--- src/rtl/eth_pkt_arb_if.sv ---
// ---------------------------------------------------------------------------
// eth_pkt_arb_if
//
// Bundles the ingress FIFO read side, the registered egress word and the
// status/error strobes of the packet arbiter into one interface.
//
// Signals
//   rd_data     [N_PORTS][WIDTH]  head word of each show-ahead ingress FIFO
//   empty       [N_PORTS]         FIFO empty flags
//   rd_en       [N_PORTS]         pop strobes (combinational, one-hot or zero)
//   o_valid                       egress word valid
//   o_data      [WIDTH-2]         egress payload
//   o_start                       egress start-of-packet marker
//   o_end                         egress end-of-packet marker
//   o_ready                       downstream accepts when o_valid && o_ready
//   grant       [clog2(N_PORTS)]  current/last granted requester
//   busy                          a packet transfer is in progress
//   err_drop                      pulse: head word discarded while awaiting start
//   err_restart                   pulse: start bit seen mid-packet
//   err_timeout                   pulse: grant revoked after a stalled sender
//
// Modports
//   master : the arbiter
//   slave  : the FIFOs and egress logic around it
// ---------------------------------------------------------------------------
interface eth_pkt_arb_if #(
    parameter int N_PORTS = 2,
    parameter int WIDTH   = 34
);
    localparam int GRANT_W = $clog2(N_PORTS);

    logic [N_PORTS-1:0][WIDTH-1:0] rd_data;
    logic [N_PORTS-1:0]            empty;
    logic [N_PORTS-1:0]            rd_en;
    logic                          o_valid;
    logic [WIDTH-3:0]              o_data;
    logic                          o_start;
    logic                          o_end;
    logic                          o_ready;
    logic [GRANT_W-1:0]            grant;
    logic                          busy;
    logic                          err_drop;
    logic                          err_restart;
    logic                          err_timeout;

    modport master (
        input  rd_data, empty, o_ready,
        output rd_en, o_valid, o_data, o_start, o_end,
               grant, busy, err_drop, err_restart, err_timeout
    );

    modport slave (
        output rd_data, empty, o_ready,
        input  rd_en, o_valid, o_data, o_start, o_end,
               grant, busy, err_drop, err_restart, err_timeout
    );
endinterface

--- src/rtl/eth_pkt_arb.sv ---
// ---------------------------------------------------------------------------
// eth_pkt_arb
//
// Packet-atomic round-robin arbiter sharing one egress port between N_PORTS
// show-ahead ingress FIFOs. A granted requester owns the egress until its
// end-of-packet word has been forwarded, its sender stalls for too long, or
// reset is applied. Words arriving without a start bit while a packet start
// is expected are discarded.
//
// FIFO word layout: {data[WIDTH-1:2], start, end}.
//
// Ports
//   clk   clock
//   rstn  synchronous active-low reset
//   bus   eth_pkt_arb_if.master (FIFO read side, egress register, status)
// ---------------------------------------------------------------------------
module eth_pkt_arb #(
    parameter int N_PORTS = 2,
    parameter int WIDTH   = 34,
    parameter int TIMEOUT = 64
) (
    input  logic                 clk,
    input  logic                 rstn,
    eth_pkt_arb_if.master        bus
);

    localparam int GRANT_W = $clog2(N_PORTS);
    localparam int CNT_W   = $clog2(TIMEOUT) + 1;
    localparam logic [CNT_W-1:0]   TMO_LAST  = CNT_W'(TIMEOUT - 1);
    localparam logic [GRANT_W-1:0] LAST_PORT = GRANT_W'(N_PORTS - 1);

    typedef enum logic {
        IDLE,
        XFER
    } state_t;

    state_t             state_q,       state_d;
    logic [GRANT_W-1:0] grant_q,       grant_d;
    logic [GRANT_W-1:0] rr_ptr_q,      rr_ptr_d;
    logic               need_start_q,  need_start_d;
    logic [CNT_W-1:0]   tmo_cnt_q,     tmo_cnt_d;
    logic               o_valid_q,     o_valid_d;
    logic [WIDTH-3:0]   o_data_q,      o_data_d;
    logic               o_start_q,     o_start_d;
    logic               o_end_q,       o_end_d;
    logic               err_drop_q,    err_drop_d;
    logic               err_restart_q, err_restart_d;
    logic               err_timeout_q, err_timeout_d;

    logic [WIDTH-1:0]   head;
    logic               head_start;
    logic               head_end;
    logic               can_load;
    logic               pop;
    logic               load;
    logic               found;
    logic [GRANT_W-1:0] cand;
    logic [CNT_W-1:0]   tmo_inc;
    logic [N_PORTS-1:0] rd_en_c;

    assign head       = bus.rd_data[grant_q];
    assign head_start = head[1];
    assign head_end   = head[0];
    assign can_load   = !o_valid_q || bus.o_ready;

    // No pops while reset is asserted, so words behind an abandoned packet
    // stay in the FIFO and are later dropped as framing errors.
    assign pop = (state_q == XFER) && !bus.empty[grant_q] && can_load && rstn;

    // Saturating increment of the stall counter.
    assign tmo_inc = (tmo_cnt_q == '1) ? tmo_cnt_q : tmo_cnt_q + 1'b1;

    // NOTE: every variable written here gets its default first, so no path
    // leaves one unassigned and no latch is inferred.
    always_comb begin
        state_d       = state_q;
        grant_d       = grant_q;
        rr_ptr_d      = rr_ptr_q;
        need_start_d  = need_start_q;
        tmo_cnt_d     = tmo_cnt_q;
        o_valid_d     = o_valid_q;
        o_data_d      = o_data_q;
        o_start_d     = o_start_q;
        o_end_d       = o_end_q;
        err_drop_d    = 1'b0;
        err_restart_d = 1'b0;
        err_timeout_d = 1'b0;
        rd_en_c       = '0;
        load          = 1'b0;
        found         = 1'b0;
        cand          = rr_ptr_q;

        unique case (state_q)
            IDLE: begin
                // Scan from rr_ptr+1 with explicit wrap so non-power-of-2
                // port counts never index past the last requester.
                for (int i = 0; i < N_PORTS; i++) begin
                    cand = (cand == LAST_PORT) ? '0 : cand + 1'b1;
                    if (!found && !bus.empty[cand]) begin
                        found   = 1'b1;
                        grant_d = cand;
                    end
                end
                if (found) begin
                    state_d      = XFER;
                    need_start_d = 1'b1;
                end
            end

            XFER: begin
                rd_en_c[grant_q] = pop;
                if (pop) begin
                    tmo_cnt_d = '0;
                    if (need_start_q && !head_start) begin
                        err_drop_d = 1'b1;
                    end else begin
                        load      = 1'b1;
                        o_valid_d = 1'b1;
                        o_data_d  = head[WIDTH-1:2];
                        o_start_d = head_start;
                        o_end_d   = head_end;
                        if (head_start) begin
                            need_start_d  = 1'b0;
                            err_restart_d = !need_start_q;
                        end
                        if (head_end) begin
                            state_d  = IDLE;
                            rr_ptr_d = grant_q;
                        end
                    end
                end else if (bus.empty[grant_q]) begin
                    // Backpressure alone (head present) does not count as a stall.
                    if (tmo_inc == TMO_LAST) begin
                        err_timeout_d = 1'b1;
                        state_d       = IDLE;
                        rr_ptr_d      = grant_q;
                        tmo_cnt_d     = '0;
                    end else begin
                        tmo_cnt_d = tmo_inc;
                    end
                end
            end

            default: state_d = IDLE;
        endcase

        if (!load && bus.o_ready) begin
            o_valid_d = 1'b0;
        end
    end

    // NOTE: state registers use non-blocking assignments so every flop
    // samples the pre-edge values regardless of process ordering.
    always_ff @(posedge clk) begin
        if (!rstn) begin
            state_q       <= IDLE;
            grant_q       <= '0;
            rr_ptr_q      <= LAST_PORT;
            need_start_q  <= 1'b1;
            tmo_cnt_q     <= '0;
            o_valid_q     <= 1'b0;
            o_data_q      <= '0;
            o_start_q     <= 1'b0;
            o_end_q       <= 1'b0;
            err_drop_q    <= 1'b0;
            err_restart_q <= 1'b0;
            err_timeout_q <= 1'b0;
        end else begin
            state_q       <= state_d;
            grant_q       <= grant_d;
            rr_ptr_q      <= rr_ptr_d;
            need_start_q  <= need_start_d;
            tmo_cnt_q     <= tmo_cnt_d;
            o_valid_q     <= o_valid_d;
            o_data_q      <= o_data_d;
            o_start_q     <= o_start_d;
            o_end_q       <= o_end_d;
            err_drop_q    <= err_drop_d;
            err_restart_q <= err_restart_d;
            err_timeout_q <= err_timeout_d;
        end
    end

    assign bus.rd_en       = rd_en_c;
    assign bus.o_valid     = o_valid_q;
    assign bus.o_data      = o_data_q;
    assign bus.o_start     = o_start_q;
    assign bus.o_end       = o_end_q;
    assign bus.grant       = grant_q;
    assign bus.busy        = (state_q == XFER);
    assign bus.err_drop    = err_drop_q;
    assign bus.err_restart = err_restart_q;
    assign bus.err_timeout = err_timeout_q;

endmodule

--- src/flat_wrapper.sv ---
// flat-port wrapper written by rule: the top's interface ports become plain ports
module eth_pkt_arb_flat 
#(
    parameter int N_PORTS = 2,
    parameter int WIDTH   = 34,
    parameter int TIMEOUT = 64
)
  (clk, rstn, bus_rd_data, bus_empty, bus_o_ready, bus_rd_en, bus_o_valid, bus_o_data, bus_o_start, bus_o_end, bus_grant, bus_busy, bus_err_drop, bus_err_restart, bus_err_timeout);
  eth_pkt_arb_if #(.N_PORTS(N_PORTS), .WIDTH(WIDTH)) bus_i ();
  input  logic clk;
  input  logic rstn;
  input wire logic [$bits(bus_i.rd_data)-1:0] bus_rd_data;
  input wire logic [$bits(bus_i.empty)-1:0] bus_empty;
  input wire logic [$bits(bus_i.o_ready)-1:0] bus_o_ready;
  output wire logic [$bits(bus_i.rd_en)-1:0] bus_rd_en;
  output wire logic [$bits(bus_i.o_valid)-1:0] bus_o_valid;
  output wire logic [$bits(bus_i.o_data)-1:0] bus_o_data;
  output wire logic [$bits(bus_i.o_start)-1:0] bus_o_start;
  output wire logic [$bits(bus_i.o_end)-1:0] bus_o_end;
  output wire logic [$bits(bus_i.grant)-1:0] bus_grant;
  output wire logic [$bits(bus_i.busy)-1:0] bus_busy;
  output wire logic [$bits(bus_i.err_drop)-1:0] bus_err_drop;
  output wire logic [$bits(bus_i.err_restart)-1:0] bus_err_restart;
  output wire logic [$bits(bus_i.err_timeout)-1:0] bus_err_timeout;
  assign bus_i.rd_data = bus_rd_data;
  assign bus_i.empty = bus_empty;
  assign bus_i.o_ready = bus_o_ready;
  assign bus_rd_en = bus_i.rd_en;
  assign bus_o_valid = bus_i.o_valid;
  assign bus_o_data = bus_i.o_data;
  assign bus_o_start = bus_i.o_start;
  assign bus_o_end = bus_i.o_end;
  assign bus_grant = bus_i.grant;
  assign bus_busy = bus_i.busy;
  assign bus_err_drop = bus_i.err_drop;
  assign bus_err_restart = bus_i.err_restart;
  assign bus_err_timeout = bus_i.err_timeout;
  eth_pkt_arb #(.N_PORTS(N_PORTS), .WIDTH(WIDTH), .TIMEOUT(TIMEOUT)) u_core (.clk(clk), .rstn(rstn), .bus(bus_i));
endmodule
--- config.mk ---
export PLATFORM = asap7
export DESIGN_NAME = eth_pkt_arb_flat
export DESIGN_NICKNAME = d
export VERILOG_FILES = /design/src/rtl/eth_pkt_arb_if.sv /design/src/rtl/eth_pkt_arb.sv /design/src/flat_wrapper.sv
export SDC_FILE = /design/constraint.sdc
export NUM_CORES = 1
export LEC_CHECK = 0
export BUFFER_PORTS_ARGS = -buffer_cell BUFx2_ASAP7_75t_R
export CAP_MARGIN = 20
export CORE_MARGIN = 1
export CORE_UTILIZATION = 50
export CORNER = BC
export CTS_CLUSTER_SIZE = 30
export DETAILED_ROUTE_END_ITERATION = 10
export GPL_TIMING_DRIVEN = 0
export PLACE_DENSITY = 0.8
export SLEW_MARGIN = 15
export SYNTH_ARGS = -nofsm -noshare
export SYNTH_HDL_FRONTEND = slang
export SYNTH_SLANG_ARGS = --single-unit
--- constraint.sdc ---
# times in ps, capacitances in fF
create_clock -name clk -period 210 [get_ports clk]
set_clock_uncertainty 10 [all_clocks]
set_input_delay 10.5 -clock clk [delete_from_list [all_inputs] [get_ports clk]]
set_output_delay 10.5 -clock clk [all_outputs]
set_load 5 [all_outputs]
==> results of run 1 <==
==> tightest hold or removal path, delay by kind of cell <==
kind | cells | cell delay (ps)
and+or+nand+nor | 1 | 16
buffers and inverters | 2 | 23
AOI/OAI and AO/OA | 1 | 17
==> report_power, final <==
group	internal [mW]	total (mW)	switching, mW	leakage, nW
logic	0.130	0.232	0.103	27.4
clock network	0.0679	0.183	0.115	0.495
registers	0.369	0.378	0.00826	7.96
total	0.567	0.793	0.226	35.8
==> cells by family (layout without fill, tap and decap cells) <==
| kind of cell | count (synthesis) | count (layout) | synth area share |
|---|---|---|---|
| simple gates | 104 | 104 | 0.250 |
| compound gates | 96 | 96 | 0.267 |
| flops | 49 | 49 | 0.376 |
| buf+inv | 69 | 264 | 0.108 |
==> cell type report <==
cell class	count	area, um2	area share
plain buffers	23	2.10	0.0384
clock buffers	6	0.598	0.0109
clock inverters	1	0.0729	0.00133
inverters	45	2.00	0.0366
multi-input cells	200	19.8	0.363
flip-flops and latches	49	14.3	0.261
well taps	64	1.87	0.0342
repair buffers	189	13.9	0.254
==> through the flow <==
step / hold slack, ps / cells / total power [mW] / setup slack, ps
2_1_floorplan: 11.8 / 318 / 0.529 / 13.2
4_1_cts: 0.156 / 551 / 0.778 / 1.41
3_3_place_gp: 23.5 / 496 / 0.583 / 4.22
5_1_grt: -0.216 / 577 / 0.812 / 0.175
6_report: -0.0370 / 577 / 0.793 / 5.55
3_5_place_dp: 23.4 / 496 / 0.585 / 1.29
==> what timing repair did <==
item                                   in CTS  in global routing
gates resized for setup                     4                  5
setup buffers                               1                  2
gates cloned                                0                  0
hold buffers                               48                 24
endpoints found under the hold margin      40                 16
setup endpoints to repair                   3                 31
==> cells in the mapped netlist, types with 3 or more instances <==
| cell type | count | area share |
|---|---|---|
| OR3x1 | 5 | 0.012 |
| AND2x2 | 43 | 0.099 |
| INVx1 | 43 | 0.049 |
| AOI21x1 | 3 | 0.0092 |
| NOR2x1 | 4 | 0.0092 |
| OA21x2 | 9 | 0.024 |
| DFFHQNx1 | 49 | 0.38 |
| OR4x1 | 3 | 0.0081 |
| AO21x1 | 39 | 0.090 |
| BUFx6f | 4 | 0.015 |
| BUFx2 | 16 | 0.031 |
| NAND2x1 | 33 | 0.076 |
| OAI21x1 | 6 | 0.018 |
| OA211x2 | 34 | 0.10 |
| OR2x2 | 3 | 0.0069 |
| BUFx3 | 4 | 0.0092 |
| AND3x1 | 6 | 0.014 |
==> worst max-delay path by stage <==
stage | start | to | cells after the start | slack [ps]
4_1_cts | u_core.bus.grant | bus_rd_en[1] | 6 | 1
6_report | u_core.bus.grant | u_core.bus.o_data[26] | 7 | 6
3_5_place_dp | u_core.bus.grant | u_core.bus.o_data[15] | 7 | 1
2_1_floorplan | u_core.bus.grant | u_core.bus.o_data[21] | 7 | 13
3_3_place_gp | u_core.bus.grant | u_core.bus.o_data[7] | 7 | 4
5_1_grt | u_core.bus.grant | u_core.bus.o_data[23] | 7 | 0.2
==> layer usage <==
| layer | routed length, um | up-vias | GRT usage |
|---|---|---|---|
| M7 | 0 | - | 0 |
| M6 | 0 | 0 | 0 |
| M5 | 53 | 0 | 0.0371 |
| M4 | 97 | 61 | 0.0364 |
| M3 | 447 | 192 | 0.205 |
| M2 | 347 | 1790 | 0.207 |
| M1 | - | 1436 | - |
==> impl_metrics.ini, run 1 <==
[cells_and_area]
final_util = 0.727
final_cell_mix = BUFx2 (203), DFFHQNx1 (49), INVx1 (43), AND2x2 (43), AO21x1 (38)
final_common_cell = BUFx2
syn2layout_area_growth_pct = 43.7
largest_reg_flops = 32
fillers = 384
n_antenna_cell = 0
final_nets = 586
final_layout_size_suffix_gt1_frac = 0.616
finalInstanceArea_um2 = 54.6

[global_routing]
grt_max_degree = 20
grt_pass1_wl_um = 1480
grt_pass1_vias = 3398
globalRouteTotalUtil = 0.0994
gr-total-overflow = 0

[power_and_ir_drop]
p_per_area_nw_per_um2 = 14500
power.leakage_nw = 35.8
ir_drop_mv = 4.52

[placement]
hpwl_um = 670
place.gp.congestion = 0.504
placed_cell_area_um2 = 48.2
numPortBuffers = 114

[cts]
cts_max_level = 2
cts_sinks = 49
clockBufferDepth = 2
clock_latency_ps = 41
clkSlewWorstSetupHoldPaths_ps = 34
cts_made_buffers = 5
cts_root_buf = BUFx2
cts_tree = done

[logic_synthesis]
synth-async-reset-ratio = 0
syn-cell-area_um2 = 38.0
synthDistinctLibCells = 26
synth_cells = 318
ys_seq_area_frac = 0.376
yosysWarnings = 1
ys_seq_elements = 49
syn_nets = 391
syn_area_per_cell_um2 = 0.120
dominantRegCellSynth = DFFHQNx1

[critical_path]
critical_path_class = register to register
r2r_cells = 7
worst_setup_path_end_kind = register
crit_path_start_kind = register
worstPathCellList = BUFx6f -> AND2x4 -> AO21x2 -> OR3x2 -> BUFx3 -> NAND2x1 -> OA211x2
cp_max_fo = 10
cp_top_family = simple AND/OR/NAND/NOR gates
r2r-start = u_core.bus.grant
worst-path-buf-inv = 2
cpPeakStageDelay_ps = 42
crit_arrival_ps = 230
r2r_end = u_core.bus.o_data[26]
required_ps = 236
slowest_stage = DFFHQNx1
r2r_setup_slack_ps = 6

[sta]
finalHoldViolations = 1
setup_viol = 0
relSlewSlack = 0.875
finalCritPeriodShare = 0.974
clock.fmax_ghz = 4.89
min_period_ps = 204
worst_pin_slew_ps = 40.1
whs_ps = -0.0370
rsz0062_at_grt = false
fin_setup_tns_ps = 0
final_max_slew_viol_count = 0

[floorplan]
rows = 32
die_h_um = 10.7
start_util = 0.506
dieArea_um2 = 115
coreArea_um2 = 75.1
io_pins = 115
die_x_um = 10.7

[run]
maxCapViolations = 0

[route]
ant_nets = 0
drc_errors = 0
routed_via_density = 6.03
routed_wl_um = 945
avgRoutedWirePerCell_um = 1.64
vias = 3479
dr.pass1.iters = 3
drtIter0Drc = 70

[run_status]
outcome = finished, violations left
violations = negative hold slack

[min_path]
hold_path_class = input pin to register
hp-start = bus_rd_data[35]
hold_path_end = u_core.bus.err_drop
hold_path_depth = 4
Note: power is estimated with default switching activity, not from simulation.
==> run 2, diff against run 1 <==
- RECOVER_POWER: unset -> 100
==> impl_metrics.ini, run 2 (synthesized netlist as in run 1, its figures left out) <==
[run_status]
outcome = finished, violations left
violations = negative hold slack

[power_and_ir_drop]
p_comb_frac = 0.293
p_per_area_nw_per_um2 = 14500
power.switching_mw = 0.226
pwr-share-seq = 0.477
swShare = 0.285
power.leakage_nw = 35.8
ir_drop_mv = 4.52
p_int_mw = 0.566
clkPwrFrac = 0.231

[placement]
hpwl_um = 670
numPortBuffers = 114
pre_cts_ws_ps = 1.29
placed_cell_area_um2 = 48.2
place.gp.congestion = 0.504

[sta]
min_period_ps = 204
clock.fmax_ghz = 4.91
rsz0062_at_grt = false
worst_pin_slew_ps = 39.8
relSlewSlack = 0.875
fin_setup_tns_ps = 0
final_max_slew_viol_count = 0
finalHoldViolations = 1
whs_ps = -0.578
postLayoutSetupSlackWorst_ps = 6.19
finalCritPeriodShare = 0.971
setup_viol = 0

[critical_path]
r2r_setup_slack_ps = 6
worst_setup_path_end_kind = register
cp_max_fo = 10
r2r_cells = 7
crit_end = u_core.bus.o_data[25]
crit_arrival_ps = 229
worstPathCellList = BUFx6f -> AND2x4 -> AO21x2 -> OR3x2 -> BUFx3 -> NAND2x1 -> OA211x2
worst-path-buf-inv = 2
cp_top_family = simple AND/OR/NAND/NOR gates
critical_path_class = register to register
r2r-start = u_core.bus.grant
crit_path_start_kind = register
crit_start = u_core.bus.grant
cpPeakStageDelay_ps = 42
required_ps = 235
cp.depth = 7
slowest_stage = DFFHQNx1
r2r_end = u_core.bus.o_data[25]

[cts]
cts_sinks = 49
cts_root_buf = BUFx2
clock_latency_ps = 41
clkSlewWorstSetupHoldPaths_ps = 34
clockBufferDepth = 2
cts_made_buffers = 5
cts_max_level = 2
cts_tree = done

[floorplan]
dieArea_um2 = 115
die_x_um = 10.7
io_pins = 115
rows = 32
start_util = 0.506
coreArea_um2 = 75.1
die_h_um = 10.7

[cells_and_area]
final_common_cell = BUFx2
largest_reg_flops = 32
final_util = 0.727
syn2layout_area_growth_pct = 43.6
n_antenna_cell = 0
final_layout_size_suffix_gt1_frac = 0.616
finalInstanceArea_um2 = 54.6
final_cell_mix = BUFx2 (205), DFFHQNx1 (49), INVx1 (43), AND2x2 (43), AO21x1 (38)
final_nets = 586

[route]
dr.pass1.iters = 3
drtIter0Drc = 78
vias = 3511
drc_errors = 0
ant_nets = 0
avgRoutedWirePerCell_um = 1.64
routed_via_density = 6.08
routed_wl_um = 946

[global_routing]
gr-total-overflow = 0
grt_max_degree = 20
grt_pass1_vias = 3398
globalRouteTotalUtil = 0.0994
grt_pass1_wl_um = 1480

[run]
maxCapViolations = 0

[min_path]
hold_path_class = input pin to register
run 2: area by class of cell:
cell class | instances | area, um2
clock inverters | 1 | 0.0729
repair buffers | 189 | 13.9
well taps | 64 | 1.87
inverters | 45 | 2.00
clock buffers | 6 | 0.598
plain buffers | 23 | 2.10
fillers | 385 | 20.5
flip-flops and latches | 49 | 14.3
multi-input cells | 200 | 19.8
run 2: power by group through the flow:
stage	logic, mW	clock network (mW)	registers, mW
6_report	0.232	0.183	0.378
5_1_grt	0.241	0.192	0.378
4_1_cts	0.217	0.183	0.378
3_5_place_dp	0.194	0	0.391
3_3_place_gp	0.192	0	0.391
2_1_floorplan	0.138	0	0.391
run 2: per-layer routing:
layer,vias up,track usage,wire (um)
M1,1436,-,-
M2,1797,0.207,340
M3,217,0.205,449
M4,61,0.0364,103
M5,0,0.0371,52
M6,0,0,0
M7,-,0,0
run 2: how the worst min path moves through the flow:
stage,to,cells after the start,start
after floorplan,u_core.bus.o_valid,2,bus_o_ready
after global placement,u_core.bus.o_valid,3,bus_o_ready
after detailed placement,u_core.bus.o_valid,3,bus_o_ready
after CTS,u_core.bus.o_data[20],4,bus_rd_data[22]
after global routing,u_core.bus.err_drop,4,bus_rd_data[35]
final,u_core.bus.err_drop,4,bus_rd_data[35]
run 2: worst reg2reg max path, delay by kind of cell (launching register included):
kind | cells | stage delay (ps)
AOI/OAI and AO/OA | 2 | 43
buffers and inverters | 2 | 43
DFF | 1 | 42
and+or+nand+nor | 3 | 61
run 2: timing repair:
item / CTS / global route
resized for setup: 4 / 5
setup buffers: 1 / 2
endpoints found under the setup margin: 3 / 31
hold buffers: 48 / 24
endpoints found under the hold margin: 40 / 16
cloned: 0 / 0
run 2: stage by stage:
step	power (mW)	std cells
floorplan	0.529	318
global route	0.812	577
finish	0.792	577
CTS	0.778	551
detailed placement	0.585	496
global placement	0.583	496
